Note: the PDK is modified. The flow below ran on ASAP7 with modified .lib files, in which the cells' delays, pin capacitances and power were randomly rescaled. The results are therefore not those of the original ASAP7. The other PDK files (.lef, .gds, wire RC) are unchanged.

`src/rtl/mem_bus_arbiter_pkg.sv`:
```
// Shared encodings for the memory bus arbiter: FSM states, transaction owner,
// counter widths and the saturating-increment helper used by the perf counters.
package mem_bus_arbiter_pkg;

   typedef enum logic [1:0] {
      ST_IDLE = 2'd0,
      ST_ADDR = 2'd1,
      ST_RESP = 2'd2
   } state_t;

   typedef enum logic [1:0] {
      OWN_NONE = 2'd0,
      OWN_INST = 2'd1,
      OWN_DATA = 2'd2
   } owner_t;

   localparam int RUN_W  = 4;
   localparam int PERF_W = 32;

   function automatic logic [PERF_W-1:0] sat_inc(input logic [PERF_W-1:0] v);
      return (&v) ? v : v + PERF_W'(1);
   endfunction

endpackage

```
`src/rtl/mem_bus_arbiter_perf.sv`:
```
// Optional saturating transaction/stall counters for mem_bus_arbiter.
// The module exists only when MEM_ARB_PERF_EN is defined.
`ifdef MEM_ARB_PERF_EN
module mem_arb_perf
   import mem_bus_arbiter_pkg::*;
(
   input  logic              clk,
   input  logic              rst,
   input  logic              inst_done,
   input  logic              data_done,
   input  logic              stall,
   output logic [PERF_W-1:0] inst_cnt,
   output logic [PERF_W-1:0] data_cnt,
   output logic [PERF_W-1:0] stall_cnt
);

   always_ff @(posedge clk or negedge rst) begin
      if (!rst) begin
         inst_cnt  <= '0;
         data_cnt  <= '0;
         stall_cnt <= '0;
      end else begin
         if (inst_done) inst_cnt  <= sat_inc(inst_cnt);
         if (data_done) data_cnt  <= sat_inc(data_cnt);
         if (stall)     stall_cnt <= sat_inc(stall_cnt);
      end
   end

endmodule
`endif

```
`src/rtl/mem_bus_arbiter.sv`:
```
// Single-outstanding arbiter sharing one SRAM-like bus between fetch and load/store.
// Define MEM_ARB_PERF_EN to add the perf_inst_cnt/perf_data_cnt/perf_stall_cnt outputs.
module mem_bus_arbiter
   import mem_bus_arbiter_pkg::*;
#(
   parameter int AW           = 32,
   parameter int DW           = 32,
   parameter int MAX_DATA_RUN = 4
) (
   input  logic            clk,
   input  logic            rst,
   input  logic            flush,
   input  logic            inst_req,
   input  logic [AW-1:0]   inst_addr,
   output logic            inst_addr_ok,
   output logic            inst_data_ok,
   output logic [DW-1:0]   inst_rdata,
   input  logic            data_req,
   input  logic            data_wr,
   input  logic [DW/8-1:0] data_wstrb,
   input  logic [AW-1:0]   data_addr,
   input  logic [DW-1:0]   data_wdata,
   output logic            data_addr_ok,
   output logic            data_data_ok,
   output logic [DW-1:0]   data_rdata,
   output logic            bus_req,
   output logic            bus_wr,
   output logic [DW/8-1:0] bus_wstrb,
   output logic [AW-1:0]   bus_addr,
   output logic [DW-1:0]   bus_wdata,
   input  logic            bus_addr_ok,
   input  logic            bus_data_ok,
   input  logic [DW-1:0]   bus_rdata
`ifdef MEM_ARB_PERF_EN
   ,
   output logic [PERF_W-1:0] perf_inst_cnt,
   output logic [PERF_W-1:0] perf_data_cnt,
   output logic [PERF_W-1:0] perf_stall_cnt
`endif
);

   state_t           state, state_nx;
   owner_t           owner, owner_nx;
   logic [RUN_W-1:0] run_cnt;
   logic             discard;
   logic             grant_inst, grant_data;
   logic             inst_kill;

   logic [AW-1:0]    addr_q;
   logic             wr_q;
   logic [DW/8-1:0]  wstrb_q;
   logic [DW-1:0]    wdata_q;

   // A flush in the same cycle as the handshake already kills the inst response.
   assign inst_kill  = flush | discard;
   assign inst_rdata = bus_rdata;
   assign data_rdata = bus_rdata;

   always_comb begin
      state_nx     = state;
      owner_nx     = owner;
      grant_inst   = 1'b0;
      grant_data   = 1'b0;
      inst_addr_ok = 1'b0;
      data_addr_ok = 1'b0;
      inst_data_ok = 1'b0;
      data_data_ok = 1'b0;
      bus_req      = 1'b0;
      bus_wr       = 1'b0;
      bus_wstrb    = '0;
      bus_addr     = '0;
      bus_wdata    = '0;
      case (state)
         ST_IDLE: begin
            if (data_req && !(inst_req && run_cnt == RUN_W'(MAX_DATA_RUN)))
               grant_data = 1'b1;
            else if (inst_req)
               grant_inst = 1'b1;
            if (grant_data || grant_inst) begin
               state_nx = ST_ADDR;
               owner_nx = grant_data ? OWN_DATA : OWN_INST;
            end
         end
         ST_ADDR: begin
            bus_req   = 1'b1;
            bus_wr    = wr_q;
            bus_wstrb = wstrb_q;
            bus_addr  = addr_q;
            bus_wdata = wdata_q;
            if (bus_addr_ok) begin
               state_nx     = ST_RESP;
               inst_addr_ok = (owner == OWN_INST) && !inst_kill;
               data_addr_ok = (owner == OWN_DATA);
            end
         end
         ST_RESP: begin
            if (bus_data_ok) begin
               state_nx     = ST_IDLE;
               owner_nx     = OWN_NONE;
               inst_data_ok = (owner == OWN_INST) && !inst_kill;
               data_data_ok = (owner == OWN_DATA);
            end
         end
         default: begin
            state_nx = ST_IDLE;
            owner_nx = OWN_NONE;
         end
      endcase
   end

   always_ff @(posedge clk or negedge rst) begin
      if (!rst) begin
         state   <= ST_IDLE;
         owner   <= OWN_NONE;
         run_cnt <= '0;
         discard <= 1'b0;
      end else begin
         state <= state_nx;
         owner <= owner_nx;
         if (grant_data && inst_req)
            run_cnt <= run_cnt + RUN_W'(1);
         else if (grant_inst || !inst_req)
            run_cnt <= '0;
         if (state_nx == ST_IDLE)
            discard <= 1'b0;
         else if (flush && owner == OWN_INST && state != ST_IDLE)
            discard <= 1'b1;
      end
   end

   // Request fields are only visible on the bus while in ADDR, so they need no reset.
   always_ff @(posedge clk) begin
      if (grant_data || grant_inst) begin
         addr_q  <= grant_data ? data_addr : inst_addr;
         wr_q    <= grant_data & data_wr;
         wstrb_q <= grant_data ? data_wstrb : '0;
         wdata_q <= grant_data ? data_wdata : '0;
      end
   end

`ifdef MEM_ARB_PERF_EN
   mem_arb_perf u_perf (
      .clk       (clk),
      .rst       (rst),
      .inst_done (inst_data_ok),
      .data_done (data_data_ok),
      .stall     ((inst_req && !grant_inst) || (data_req && !grant_data)),
      .inst_cnt  (perf_inst_cnt),
      .data_cnt  (perf_data_cnt),
      .stall_cnt (perf_stall_cnt)
   );
`endif

endmodule
```
`config.mk`:
```
export PLATFORM = asap7
export DESIGN_NAME = mem_bus_arbiter
export DESIGN_NICKNAME = d
export VERILOG_FILES = /design/src/rtl/mem_bus_arbiter_pkg.sv /design/src/rtl/mem_bus_arbiter_perf.sv /design/src/rtl/mem_bus_arbiter.sv
export SDC_FILE = /design/constraint.sdc
export NUM_CORES = 1
export LEC_CHECK = 0
export BC_NLDM_LIB_FILES = /design/modified/asap7sc7p5t_AO_RVT_FF_nldm_211120.lib /design/modified/asap7sc7p5t_INVBUF_RVT_FF_nldm_220122.lib /design/modified/asap7sc7p5t_OA_RVT_FF_nldm_211120.lib /design/modified/asap7sc7p5t_SIMPLE_RVT_FF_nldm_211120.lib /design/modified/asap7sc7p5t_SEQ_RVT_FF_nldm_220123.lib
export BUFFER_PORTS_ARGS = -buffer_cell BUFx2_ASAP7_75t_R
export CAP_MARGIN = 20
export CORE_ASPECT_RATIO = 2
export CORE_MARGIN = 0.75
export CORE_UTILIZATION = 45
export CORNER = BC
export CTS_CLUSTER_DIAMETER = 15
export DETAILED_ROUTE_END_ITERATION = 10
export PLACE_DENSITY = 0.82
export SYNTH_ARGS = -nofsm -noshare
export SYNTH_HDL_FRONTEND = slang
export SYNTH_SLANG_ARGS = --single-unit
```
`constraint.sdc`:
```
# times in ps, capacitances in fF
create_clock -name clk -period 360 [get_ports clk]
set_clock_uncertainty 5 [all_clocks]
set_input_delay 18 -clock clk [delete_from_list [all_inputs] [get_ports clk]]
set_output_delay 18 -clock clk [all_outputs]
set_load 1 [all_outputs]
```
`asap7_excerpts/config.mk`:
```
# Some lines of asap7/config.mk
# A value set with ?= is a default, which the design's own settings replace.
export DONT_USE_CELLS          = *x1p*_ASAP7* *xp*_ASAP7*
export DONT_USE_CELLS          += SDF* ICG*
export IO_PLACER_H             ?= M4
export IO_PLACER_V             ?= M5
export MIN_ROUTING_LAYER       ?= M2
export MIN_CLK_ROUTING_LAYER   ?= M4
export MAX_ROUTING_LAYER       ?= M7
```
`asap7_excerpts/tech.lef`:
```
# Some lines of asap7/lef/asap7_tech_1x_201209.lef
LAYER M1
  TYPE ROUTING ;
  DIRECTION VERTICAL ;
  PITCH 0.036 ;
  WIDTH 0.018 ;
END M1
LAYER M2
  TYPE ROUTING ;
  DIRECTION HORIZONTAL ;
  WIDTH 0.018 ;
  PITCH 0.045 0.036 ;
END M2
LAYER M3
  TYPE ROUTING ;
  DIRECTION VERTICAL ;
  PITCH 0.036 ;
  WIDTH 0.018 ;
END M3
LAYER M4
  TYPE ROUTING ;
  DIRECTION HORIZONTAL ;
  PITCH 0.048 ;
  WIDTH 0.024 ;
END M4
LAYER M5
  TYPE ROUTING ;
  DIRECTION VERTICAL ;
  PITCH 0.048 ;
  WIDTH 0.024 ;
END M5
LAYER M6
  TYPE ROUTING ;
  DIRECTION HORIZONTAL ;
  PITCH 0.064 ;
  WIDTH 0.032 ;
END M6
LAYER M7
  TYPE ROUTING ;
  DIRECTION VERTICAL ;
  PITCH 0.064 ;
  WIDTH 0.032 ;
  TYPE ROUTING ;
  DIRECTION VERTICAL ;
END M7
# Some lines of asap7/lef/asap7sc7p5t_28_R_1x_220121a.lef
SITE asap7sc7p5t
  CLASS CORE ;
  SIZE 0.054 BY 0.270 ;
END asap7sc7p5t
```
`asap7_excerpts/setRC.tcl`:
```
# Some lines of asap7/setRC.tcl
# Resistance in kohm and capacitance in fF, per um of wire. Final timing uses extracted values instead.
set_layer_rc -layer M2 -resistance 4.62311E-02 -capacitance 1.84542E-01
set_layer_rc -layer M3 -resistance 3.63251E-02 -capacitance 1.53955E-01
set_layer_rc -layer M4 -resistance 2.03083E-02 -capacitance 1.89434E-01
set_layer_rc -layer M5 -resistance 1.93005E-02 -capacitance 1.71593E-01
set_layer_rc -layer M6 -resistance 1.18619E-02 -capacitance 1.76146E-01
set_layer_rc -layer M7 -resistance 1.25311E-02 -capacitance 1.47030E-01
set_wire_rc -signal -resistance 3.23151E-02 -capacitance 1.73323E-01
set_wire_rc -clock -resistance 5.13971E-02 -capacitance 1.44549E-01
```
`asap7_excerpts/modified/cells.lib`:
```
/* modified .lib (not the original values) */
/* Excerpt of the modified library that the flow read. It holds, for a selection of cell families,
   the type with the most instances after synthesis (run 1). Some cells of the worst setup path
   after layout (run 1) are included. Delay tables are given for some arcs of that path, cut to the
   rows and columns near its slews and loads. The other tables are samples, cut to their first index
   points. All files have the units and conditions of the first. Everything else is left out. */
/* /design/modified/asap7sc7p5t_AO_RVT_FF_nldm_211120.lib (modified) */
library (asap7sc7p5t_AO_RVT_FF_nldm_211120) {
  delay_model : table_lookup;
  capacitive_load_unit (1,ff);
  leakage_power_unit : "1pW";
  time_unit : "1ps";
  voltage_unit : "1V";
  nom_voltage : 0.77;
  lu_table_template (delay_template_7x7_x1) {
    variable_1 : input_net_transition;
    variable_2 : total_output_net_capacitance;
  }
  power_lut_template (power_template_7x7_x1) {
    variable_1 : input_transition_time;
    variable_2 : total_output_net_capacitance;
  }
  cell (AO32x1_ASAP7_75t_R) {
    area : 0.11664;
    leakage_power () {
      value : 43.7666;
    }
    pin (Y) {
      direction : output;
      function : "(A1 * A2 * A3) + (B1 * B2)";
      timing () {
        related_pin : "A1";
        timing_sense : positive_unate;
        timing_type : combinational;
        cell_rise (delay_template_7x7_x1) {
          index_1 ("5, 10, 20");
          index_2 ("0.72, 1.44");
          values ( \
            "16.2919, 18.892", \
            "17.6074, 20.2017", \
            "20.2522, 22.8421" \
          );
        }
      }
      internal_power () {
        related_pin : "B2";
        when : "(!A1 * !A2 * !A3 * B1)";
        rise_power (power_template_7x7_x1) {
          index_1 ("5, 10");
          index_2 ("0.72, 1.44");
          values ( \
            "0.199094, 0.206337", \
            "0.193429, 0.200165" \
          );
        }
      }
    }
    pin (A1) {
      direction : input;
      capacitance : 0.533696;
      rise_capacitance : 0.528992;
      fall_capacitance : 0.533696;
    }
    pin (A2) {
      direction : input;
      capacitance : 0.450948;
      rise_capacitance : 0.450948;
      fall_capacitance : 0.447732;
    }
    pin (A3) {
      direction : input;
      capacitance : 0.49675;
      rise_capacitance : 0.49675;
      fall_capacitance : 0.493279;
    }
    pin (B1) {
      direction : input;
      capacitance : 0.466473;
      rise_capacitance : 0.465753;
      fall_capacitance : 0.466473;
    }
    pin (B2) {
      direction : input;
      capacitance : 0.425365;
      rise_capacitance : 0.425365;
      fall_capacitance : 0.420437;
    }
  }
}
/* /design/modified/asap7sc7p5t_INVBUF_RVT_FF_nldm_220122.lib (modified) */
library (asap7sc7p5t_INVBUF_RVT_FF_nldm_211120) {
  lu_table_template (delay_template_7x7_x1) {
    variable_1 : input_net_transition;
    variable_2 : total_output_net_capacitance;
  }
  power_lut_template (power_template_7x7_x1) {
    variable_1 : input_transition_time;
    variable_2 : total_output_net_capacitance;
  }
  cell (BUFx2_ASAP7_75t_R) {
    area : 0.0729;
    leakage_power () {
      value : 40.0102;
    }
    pin (Y) {
      direction : output;
      function : "A";
      timing () {
        related_pin : "A";
        timing_sense : positive_unate;
        timing_type : combinational;
        cell_fall (delay_template_7x7_x1) {
          index_1 ("5, 10, 20");
          index_2 ("1.44, 2.88, 5.76");
          values ( \
            "11.7877, 13.7328, 17.0905", \
            "13.229, 15.1757, 18.5075", \
            "15.9796, 17.9339, 21.2681" \
          );
        }
      }
      internal_power () {
        related_pin : "A";
        rise_power (power_template_7x7_x1) {
          index_1 ("5, 10");
          index_2 ("1.44, 2.88");
          values ( \
            "0.261356, 0.273283", \
            "0.253533, 0.263919" \
          );
        }
      }
    }
    pin (A) {
      direction : input;
      capacitance : 0.652057;
      rise_capacitance : 0.652057;
      fall_capacitance : 0.651678;
    }
  }
  cell (BUFx3_ASAP7_75t_R) {
    area : 0.08748;
    pin (Y) {
      direction : output;
      function : "A";
      timing () {
        related_pin : "A";
        timing_sense : positive_unate;
        timing_type : combinational;
        cell_rise (delay_template_7x7_x1) {
          index_1 ("80, 160");
          index_2 ("23.04, 46.08, 92.16");
          values ( \
            "39.2031, 57.1734, 93.1075", \
            "44.5759, 62.6219, 98.457" \
          );
        }
        cell_fall (delay_template_7x7_x1) {
          index_1 ("10, 20");
          index_2 ("23.04, 46.08");
          values ( \
            "28.1599, 43.9162", \
            "30.8801, 46.6198" \
          );
        }
      }
    }
    pin (A) {
      direction : input;
      capacitance : 0.78367;
      rise_capacitance : 0.783504;
      fall_capacitance : 0.78367;
    }
  }
  cell (INVx1_ASAP7_75t_R) {
    area : 0.04374;
    leakage_power () {
      value : 24.4622;
    }
    pin (Y) {
      direction : output;
      function : "!A";
      timing () {
        related_pin : "A";
        timing_sense : negative_unate;
        timing_type : combinational;
        cell_rise (delay_template_7x7_x1) {
          index_1 ("5, 10");
          index_2 ("0.72, 1.44, 2.88");
          values ( \
            "5.25102, 7.24765, 11.1574", \
            "6.74533, 8.94786, 12.84" \
          );
        }
      }
    }
    pin (A) {
      direction : input;
      capacitance : 0.909342;
      rise_capacitance : 0.909292;
      fall_capacitance : 0.909342;
    }
  }
}
/* /design/modified/asap7sc7p5t_OA_RVT_FF_nldm_211120.lib (modified) */
library (asap7sc7p5t_OA_RVT_FF_nldm_211120) {
  lu_table_template (delay_template_7x7_x1) {
    variable_1 : input_net_transition;
    variable_2 : total_output_net_capacitance;
  }
  cell (OA21x2_ASAP7_75t_R) {
    area : 0.10206;
    leakage_power () {
      value : 61.5644;
    }
    pin (Y) {
      direction : output;
      function : "(A1 * B) + (A2 * B)";
      timing () {
        related_pin : "A1";
        timing_sense : positive_unate;
        timing_type : combinational;
        cell_rise (delay_template_7x7_x1) {
          index_1 ("5, 10, 20");
          index_2 ("1.44, 2.88");
          values ( \
            "8.83686, 10.2666", \
            "9.66258, 11.0927", \
            "11.2457, 12.6611" \
          );
        }
      }
    }
    pin (A1) {
      direction : input;
      capacitance : 0.791497;
      rise_capacitance : 0.780954;
      fall_capacitance : 0.791497;
    }
    pin (A2) {
      direction : input;
      capacitance : 0.830067;
      rise_capacitance : 0.830067;
      fall_capacitance : 0.829979;
    }
    pin (B) {
      direction : input;
      capacitance : 0.814491;
      rise_capacitance : 0.814491;
      fall_capacitance : 0.805443;
    }
  }
}
/* /design/modified/asap7sc7p5t_SIMPLE_RVT_FF_nldm_211120.lib (modified) */
library (asap7sc7p5t_SIMPLE_RVT_FF_nldm_250407) {
  lu_table_template (delay_template_7x7) {
    variable_1 : input_net_transition;
    variable_2 : total_output_net_capacitance;
  }
  cell (AND3x1_ASAP7_75t_R) {
    area : 0.08748;
    cell_leakage_power : 34.1756;
    leakage_power () {
      value : 34.1756;
    }
    pin (Y) {
      direction : output;
      function : "(A * B * C)";
      timing () {
        related_pin : "A";
        timing_sense : positive_unate;
        timing_type : combinational;
        cell_rise (delay_template_7x7) {
          index_1 ("5, 10");
          index_2 ("0.72, 1.44, 2.88");
          values ( \
            "9.62064, 11.1842, 13.8542", \
            "10.3876, 11.9425, 14.6083" \
          );
        }
      }
    }
    pin (A) {
      direction : input;
      capacitance : 0.738254;
      rise_capacitance : 0.737237;
      fall_capacitance : 0.738254;
    }
    pin (B) {
      direction : input;
      capacitance : 0.692065;
      rise_capacitance : 0.692065;
      fall_capacitance : 0.679442;
    }
    pin (C) {
      direction : input;
      capacitance : 0.729321;
      rise_capacitance : 0.729321;
      fall_capacitance : 0.71583;
    }
  }
  cell (NAND2x1_ASAP7_75t_R) {
    area : 0.08748;
    cell_leakage_power : 65.7205;
    leakage_power () {
      value : 65.7205;
    }
    pin (Y) {
      direction : output;
      function : "(!A) + (!B)";
      timing () {
        related_pin : "A";
        timing_sense : negative_unate;
        timing_type : combinational;
        cell_rise (delay_template_7x7) {
          index_1 ("40, 80, 160");
          index_2 ("11.52, 23.04");
          values ( \
            "33.6278, 54.5707", \
            "43.321, 64.3613", \
            "58.5543, 83.6218" \
          );
        }
      }
    }
    pin (A) {
      direction : input;
      capacitance : 1.03582;
      rise_capacitance : 1.03582;
      fall_capacitance : 1.0035;
    }
    pin (B) {
      direction : input;
      capacitance : 1.03733;
      rise_capacitance : 1.03578;
      fall_capacitance : 1.03733;
    }
  }
  cell (NOR2x1_ASAP7_75t_R) {
    area : 0.08748;
    cell_leakage_power : 26.6063;
    leakage_power () {
      value : 26.6063;
    }
    pin (Y) {
      direction : output;
      function : "(!A * !B)";
      timing () {
        related_pin : "B";
        timing_sense : negative_unate;
        timing_type : combinational;
        cell_fall (delay_template_7x7) {
          index_1 ("40, 80, 160");
          index_2 ("0.72, 1.44");
          values ( \
            "6.78088, 8.85531", \
            "8.64169, 11.3709", \
            "11.1327, 14.7309" \
          );
        }
      }
    }
    pin (A) {
      direction : input;
      capacitance : 1.07855;
      rise_capacitance : 1.04222;
      fall_capacitance : 1.07855;
    }
    pin (B) {
      direction : input;
      capacitance : 1.09315;
      rise_capacitance : 1.09315;
      fall_capacitance : 1.09121;
    }
  }
  cell (OR3x2_ASAP7_75t_R) {
    area : 0.10206;
    cell_leakage_power : 106.624;
    leakage_power () {
      value : 106.624;
    }
    pin (Y) {
      direction : output;
      function : "(A) + (B) + (C)";
      timing () {
        related_pin : "A";
        timing_sense : positive_unate;
        timing_type : combinational;
        cell_rise (delay_template_7x7) {
          index_1 ("5, 10");
          index_2 ("1.44, 2.88");
          values ( \
            "12.1497, 14.4943", \
            "13.7622, 16.1045" \
          );
        }
      }
    }
    pin (A) {
      direction : input;
      capacitance : 0.713482;
      rise_capacitance : 0.713482;
      fall_capacitance : 0.712354;
    }
    pin (B) {
      direction : input;
      capacitance : 0.668316;
      rise_capacitance : 0.655408;
      fall_capacitance : 0.668316;
    }
    pin (C) {
      direction : input;
      capacitance : 0.701315;
      rise_capacitance : 0.687101;
      fall_capacitance : 0.701315;
    }
  }
  cell (TIEHIx1_ASAP7_75t_R) {
    area : 0.04374;
    cell_leakage_power : 0.614041;
    leakage_power () {
      value : 0.614041;
    }
    pin (H) {
      direction : output;
      function : "1";
    }
  }
}
/* /design/modified/asap7sc7p5t_SEQ_RVT_FF_nldm_220123.lib (modified) */
library (asap7sc7p5t_SEQ_RVT_FF_nldm_220123) {
  lu_table_template (delay_template_7x7) {
    variable_1 : input_net_transition;
    variable_2 : total_output_net_capacitance;
  }
  power_lut_template (passive_power_template_7x1) {
    variable_1 : input_transition_time;
  }
  cell (DFFASRHQNx1_ASAP7_75t_R) {
    area : 0.37908;
    pin (QN) {
      direction : output;
      function : "IQN";
      timing () {
        related_pin : "CLK";
        timing_sense : non_unate;
        timing_type : rising_edge;
        cell_fall (delay_template_7x7) {
          index_1 ("10, 20, 40");
          index_2 ("0.72, 1.44");
          values ( \
            "33.488, 36.9406", \
            "35.954, 39.401", \
            "39.6061, 43.0502" \
          );
        }
      }
    }
    pin (CLK) {
      direction : input;
      capacitance : 0.684287;
      rise_capacitance : 0.684287;
      fall_capacitance : 0.684023;
    }
    pin (D) {
      direction : input;
      capacitance : 0.847863;
      rise_capacitance : 0.847863;
      fall_capacitance : 0.843895;
    }
    pin (RESETN) {
      direction : input;
      capacitance : 1.09196;
      rise_capacitance : 1.09196;
      fall_capacitance : 1.08841;
    }
    pin (SETN) {
      direction : input;
      capacitance : 1.58367;
      rise_capacitance : 1.58047;
      fall_capacitance : 1.58367;
    }
    ff (IQN,IQNN) {
      clear : "!SETN";
      clocked_on : "CLK";
      next_state : "!D";
      preset : "!RESETN";
    }
  }
  cell (DFFHQNx1_ASAP7_75t_R) {
    area : 0.2916;
    leakage_power () {
      value : 88.9118;
    }
    pin (QN) {
      direction : output;
      function : "IQN";
    }
    pin (CLK) {
      direction : input;
      capacitance : 0.709934;
      rise_capacitance : 0.703731;
      fall_capacitance : 0.709934;
      internal_power () {
        when : "(!D * !QN)";
        fall_power (passive_power_template_7x1) {
          index_1 ("5, 10, 20");
          values ( \
            "1.27739, 1.26708, 1.2579" \
          );
        }
      }
    }
    pin (D) {
      direction : input;
      capacitance : 0.845036;
      rise_capacitance : 0.845036;
      fall_capacitance : 0.842188;
    }
    ff (IQN,IQNN) {
      clocked_on : "CLK";
      next_state : "!D";
    }
  }
}
```
The following results are with the modified .lib, not the original.
The excerpt's cells in the synthesized netlist (run 1)
{"lib_cell": "BUFx2", "count": 93, "area_um2": 6.780}
{"lib_cell": "DFFHQNx1", "count": 69, "area_um2": 20.120}
{"lib_cell": "INVx1", "count": 49, "area_um2": 2.143}
{"lib_cell": "AND3x1", "count": 43, "area_um2": 3.762}
{"lib_cell": "AO32x1", "count": 39, "area_um2": 4.549}
{"lib_cell": "NAND2x1", "count": 36, "area_um2": 3.149}
{"lib_cell": "OA21x2", "count": 35, "area_um2": 3.572}
{"lib_cell": "NOR2x1", "count": 33, "area_um2": 2.887}
{"lib_cell": "DFFASRHQNx1", "count": 9, "area_um2": 3.412}
{"lib_cell": "BUFx3", "count": 4, "area_um2": 0.350}
{"lib_cell": "OR3x2", "count": 1, "area_um2": 0.102}
{"lib_cell": "TIEHIx1", "count": 1, "area_um2": 0.044}
{"lib_cell": "other types (18)", "count": 65, "area_um2": 8.661}
{"lib_cell": "all cells", "count": 477, "area_um2": 59.530}

Cell delays on the worst setup path of the routed design (run 1)
Extracted parasitics: loads include the wires, and delays are computed at the effective capacitance, not at the whole load.
{"block": "layout_path_start", "kind": "reg-to-output", "launch_clock_arrival_ps": 44.4}
{"lib_cell": "DFFASRHQNx1", "arc": "CLK to QN", "edges": "rise to fall", "wire_delay_in_ps": 0.0, "in_slew_ps": 21.4, "output_load_fF": 0.80, "cell_delay_ps": 36.6}
{"lib_cell": "BUFx3", "arc": "A to Y", "edges": "fall to fall", "wire_delay_in_ps": 0.0, "in_slew_ps": 12.9, "output_load_fF": 37.19, "cell_delay_ps": 34.8}
{"lib_cell": "NAND2x1", "arc": "A to Y", "edges": "fall to rise", "wire_delay_in_ps": 2.8, "in_slew_ps": 63.8, "output_load_fF": 20.43, "cell_delay_ps": 52.1}
{"lib_cell": "BUFx3", "arc": "A to Y", "edges": "rise to rise", "wire_delay_in_ps": 8.8, "in_slew_ps": 100.5, "output_load_fF": 24.03, "cell_delay_ps": 35.9}
{"lib_cell": "NOR2x1", "arc": "B to Y", "edges": "rise to fall", "wire_delay_in_ps": 10.8, "in_slew_ps": 59.9, "output_load_fF": 1.10, "cell_delay_ps": 8.9}
{"lib_cell": "BUFx2", "arc": "A to Y", "edges": "fall to fall", "wire_delay_in_ps": 0.2, "in_slew_ps": 10.7, "output_load_fF": 1.60, "cell_delay_ps": 13.6}
{"block": "layout_path_end", "arrival_time_ps": 249.0, "t_required_ps": 337.0, "slack_ps": 88.0}

The following results are with the modified .lib, not the original.
==> results of run 1 <==
flip-flops by register name (all words and copies together) (netlist names):
signal and flops:
addr_q 32, wdata_q 32, run_cnt 4, wstrb_q 4
owner 2, state 2, discard 1, wr_q 1
Yosys cell counts (all sizes together):
| cell type | number | area (µm²) |
|---|---|---|
| AO32 | 39 | 4.55 |
| NOR2 | 33 | 2.89 |
| OA22 | 32 | 4.67 |
| DFFHQN | 69 | 20.1 |
| OA21 | 35 | 3.57 |
| OA31 | 1 | 0.219 |
| BUF | 104 | 8.09 |
| AO31 | 1 | 0.233 |
| NAND3 | 1 | 0.292 |
| OAI21 | 1 | 0.117 |
| AO21 | 5 | 0.452 |
| AND4 | 5 | 0.510 |
| DFFASRHQN | 9 | 3.41 |
| AND5 | 1 | 0.117 |
| OR3 | 2 | 0.190 |
| INV | 50 | 2.20 |
| AND2 | 4 | 0.350 |
| TIEHI | 1 | 0.0437 |
| NAND2 | 36 | 3.15 |
| OAI22 | 1 | 0.146 |
| AND3 | 43 | 3.76 |
| OA211 | 2 | 0.233 |
| OR4 | 1 | 0.102 |
| AOI21 | 1 | 0.117 |
what timing repair did:
item / CTS / global route
hold endpoints to repair: 86 / 23
hold buffers: 143 / 76
endpoints found under the setup margin: 0 / 0
gates resized for setup: 0 / 0
worst paths after layout:
path,from,to,slack (ps)
max,state[1],bus_addr[23],88
min,data_wstrb[2],wstrb_q[2],1
max reg2reg,state[1],addr_q[2],120
min reg2reg,owner[0],owner[0],35
max in group asynchronous,rst,run_cnt[1],329
min in group asynchronous,rst,discard,9
critical path: stages (launching register included):
cell,delay (ps)
DFFASRHQNx1,37
BUFx3,35
NAND2x1,52
BUFx3,36
NOR2x1,9
BUFx2,14
cell families (layout without fill, tap and decap cells):
family                 Yosys count  count (layout)  share of synthesized area
buffers and inverters          154             471                      0.173
and+or+nand+nor                126             126                      0.191
AOI/OAI and AO/OA              118             118                      0.240
DFF                             78              78                      0.395
other                            1               9                   0.000735
per-layer routing:
layer / vias up / share of wire / wire, µm / GRT usage
M2: 2843 / 0.31 / 485 / 0.214
M5: 59 / 0.041 / 65 / 0.0283
M3: 435 / 0.50 / 795 / 0.188
M4: 112 / 0.14 / 218 / 0.0465
M6: 0 / 0.0070 / 11 / 0.0110
M7: - / 0 / 0 / 0
M1: 2203 / - / - / -
power breakdown:
part	internal (µW)	total [µW]	leakage [µW]	switching (µW)
logic	723	1250	0.0184	529
registers	1040	1140	0.00680	102
clock network	88.0	258	0.000728	170
cell type report:
class	count	area, µm²
tie	9	0.394
fill	627	44.5
timing repair buffer	405	29.6
sequential	78	23.5
inverter	50	2.20
clock buffer	9	0.919
clock inverter	7	0.904
multi-input combinational	244	25.7
tap	120	3.50
cell usage in the layout (no fill, tap or decap), drive strengths merged:
cell         n
BUF        414
DFFHQN      69
INV         56
AND3        43
AO32        39
NAND2       36
OA21        35
NOR2        33
OA22        32
DFFASRHQN    9
TIEHI        9
AND4         5
AO21         5
AND2         4
OA211        2
OR3          2
OAI21        1
AND5         1
NAND3        1
OAI22        1
AOI21        1
OA31         1
AO31         1
OR4          1
CKINVDC      1
stage by stage:
step,hold WS [ps],setup slack (ps),utilization,cells
2_1_floorplan,-1.88,203,-,485
3_3_place_gp,18.5,141,0.525,687
3_5_place_dp,18.9,140,0.525,687
4_1_cts,-17.6,94.5,0.619,846
5_1_grt,0.0604,80.4,0.661,922
6_report,1.21,88.0,0.661,922
==> impl_metrics.json, run 1 <==
{
  "wl_per_cell_um": 1.71,
  "synth-seq-cells": 78,
  "power_uw": 2650,
  "fp.coreArea_um2": 131,
  "required_ps": 337,
  "cp-end-kind": "output port",
  "antenna_cells": 0,
  "num-nets-final": 937,
  "synth-seq-area-share": 0.395,
  "fin_setup_tns_ps": 0,
  "area_delta_synth_final_pct": 45.7,
  "max_freq_ghz": 3.68,
  "power_density_nw_per_um2": 30600,
  "io_pins": 278,
  "grt_usage": 0.0978,
  "cts_buffers": 9,
  "cts_setup_buffers": 0,
  "h-tree-depth": 3,
  "ys_warn_count": 1,
  "ant_nets": 0,
  "rsz0062_at_grt": "false",
  "drt-vias-per-instance": 6.13,
  "cts.sinks": 78,
  "vias": 5652,
  "p_leak_uw": 0.0259,
  "status": "completed",
  "grt_pass1_vias": 5042,
  "ctsLongestPathBuffers": 2,
  "hold_viol": 0,
  "drive_above_1_share": 0.623,
  "totalWireLength_um": 1580,
  "setup_viol": 0,
  "grt_max_degree": 54,
  "placed_cell_area_um2": 68.9,
  "finalCriticalPeriod_ps": 272,
  "timing.final.max_slew_violations": 0,
  "place.gp.congestion": 0.559,
  "synthesis.instances": 477,
  "place_hpwl_um": 873,
  "drc_errors": 0,
  "hold_class": "primary input to flop",
  "dr.first_iter.drc_count": 99,
  "cp-start-kind": "flop",
  "grt_pass1_wl_um": 2200,
  "rows": 60,
  "fin_crit_sh": 0.755,
  "globalRoute.totalOverflow": 0,
  "cts_tree": "done",
  "holdPathStages": 4,
  "initial_utilization": 0.454,
  "cap_violations": 0,
  "path_class": "flop to output port",
  "netlist_area_um2": 59.5,
  "postLayoutCellArea_um2": 86.7,
  "die_y_um": 17.8,
  "firstDrtPassIters": 3,
  "clk_latency_ps": 44,
  "worst_pin_slew_ps": 119,
  "r2r_cells": 7,
  "worst-path-max-fanout": 43,
  "fp.dieW_um": 9.63,
  "synth.avg_cell_area_um2": 0.125,
  "clock-root-buffer": "BUFx4",
  "relSlewSlack": 0.627,
  "die_area_um2": 171,
  "clk_pin_slew_ps": 23,
  "synth_cell_types": 30,
  "ir_drop_uv": 10200,
  "port_buffers": 181,
  "arrival_ps": 249
}
Power figures use the tool's default switching activity.
==> inputs of run 2 (changes only) <==
Settings changed: CORE_UTILIZATION 45 to 41, PLACE_DENSITY 0.82 to 0.79.
Clock period 360 ps to 240 ps, I/O delays scaled along.
The following results are with the modified .lib, not the original.
==> run 2 against run 1 <==
Compared with the run above:
- clock power grew 71%
- utilization shrank 0.87 points
- sequential power grew 51%
- die area grew 8.6%
- register-to-register slack lost 100 ps
- hold slack gained 1.2 ps
- cell count grew 8.4%
- critical path depth is the same
- sequential cell count is the same
- highest routed layer unchanged
==> impl_metrics.json, run 2 (synthesis results as in run 1) <==
{
  "ant_nets": 0,
  "arrival_ps": 209,
  "drive_above_1_share": 0.655,
  "wl_m2_um": 506,
  "wl_per_cell_um": 1.72,
  "firstDrtPassIters": 3,
  "port_buffers": 181,
  "final_common_cell": "BUFx2",
  "initial_utilization": 0.419,
  "setup_viol": 0,
  "relSlewSlack": 0.628,
  "required_ps": 223,
  "rsz0062_at_grt": "false",
  "postLayoutCellArea_um2": 92.5,
  "totalWireLength_um": 1720,
  "max_freq_ghz": 4.43,
  "ir_drop_uv": 13100,
  "cts_buffers": 9,
  "fin_setup_tns_ps": 0,
  "h-tree-depth": 3,
  "cp-end-kind": "output port",
  "cp-start-kind": "flop",
  "cts.sinks": 78,
  "most-common-layout-cells": "BUFx2 (473), DFFHQNx1 (69), INVx1 (49), AND3x1 (43), AO32x1 (39)",
  "fin_crit_sh": 0.942,
  "io_pins": 278,
  "clk_pin_slew_ps": 20,
  "area_delta_synth_final_pct": 55.4,
  "cts_setup_buffers": 0,
  "p_leak_uw": 0.0276,
  "antenna_cells": 0,
  "m4_length_um": 163,
  "ctsLongestPathBuffers": 2,
  "fp.coreArea_um2": 142,
  "cts_resized": 0,
  "clock-root-buffer": "BUFx4",
  "grt_max_degree": 72,
  "worst_pin_slew_ps": 119,
  "hold_class": "primary input to flop",
  "place.gp.congestion": 0.571,
  "place_hpwl_um": 980,
  "globalRoute.totalOverflow": 0,
  "path_class": "flop to output port",
  "wl_m3_um": 935,
  "clk_latency_ps": 43,
  "rows": 62,
  "placed_cells": 693,
  "vias": 6121,
  "die_area_um2": 186,
  "dr.first_iter.drc_count": 140,
  "cts_tree": "done",
  "postCtsHoldBufs": 142,
  "highest_layer": "M6",
  "worst-path-max-fanout": 14,
  "die_y_um": 18.5,
  "cap_violations": 0,
  "top_regs": "addr_q: 32 flops, wdata_q: 32 flops",
  "fp.dieW_um": 10.0,
  "timing.final.max_slew_violations": 0,
  "num-nets-final": 1011,
  "finalCriticalPeriod_ps": 226,
  "grt_usage": 0.0941,
  "finalNonFillerCells": 999,
  "placed_cell_area_um2": 69.4,
  "status": "completed",
  "grt_pass1_wl_um": 2270,
  "hold_viol": 0,
  "drc_errors": 0,
  "power_density_nw_per_um2": 45700,
  "grt_pass1_vias": 5318,
  "drt-vias-per-instance": 6.13
}
-- run 2: critical path, stage by stage (launching register included) --
cell         delay [ps]
DFFASRHQNx1          55
INVx1                16
NAND2x1              40
INVx1                27
AND4x1               13
BUFx2                12
-- run 2: routing by layer --
metal	track usage	up-vias
M1	-	2350
M2	0.162	3104
M3	0.214	475
M4	0.0279	180
M5	0.0489	12
M6	0.00143	0
M7	0	-
-- run 2: worst paths after layout --
path,from,endpoint,slack (ps),cells after the start
max in group asynchronous,rst,run_cnt[2],213,5
min in group asynchronous,rst,owner[1],5,5
min,inst_req,run_cnt[0],2,4
max,state[0],data_addr_ok,14,5
min reg2reg,owner[0],owner[0],35,1
max reg2reg,state[0],wdata_q[7],15,5
-- run 2: area by class of cell --
| cell class | count | area [µm²] |
|---|---|---|
| tie | 9 | 0.394 |
| fill | 659 | 49.4 |
| multi-input combinational | 244 | 25.7 |
| tap | 124 | 3.62 |
| clock buffer | 13 | 1.78 |
| sequential | 78 | 23.5 |
| timing repair buffer | 479 | 35.2 |
| clock inverter | 2 | 0.160 |
| inverter | 50 | 2.20 |
-- run 2: where the power goes --
part           internal (µW)  total [µW]  leakage (µW)  switching [µW]
clock                    220         441      0.000781             221
combinational           1230        2070        0.0200             845
sequential              1560        1720       0.00680             160
-- run 2: through the flow --
| stage | utilization | hold slack [ps] | worst slack, ps | power [µW] |
|---|---|---|---|---|
| 2_1_floorplan | - | -7.88 | 83.5 | 3040 |
| 3_3_place_gp | 0.489 | 12.8 | 60.5 | 3320 |
| 3_5_place_dp | 0.489 | 13.0 | 56.4 | 3330 |
| 4_1_cts | 0.576 | -23.1 | 14.1 | 3970 |
| 5_1_grt | 0.652 | 1.12 | 5.80 | 4340 |
| 6_report | 0.652 | 2.40 | 14.0 | 4230 |
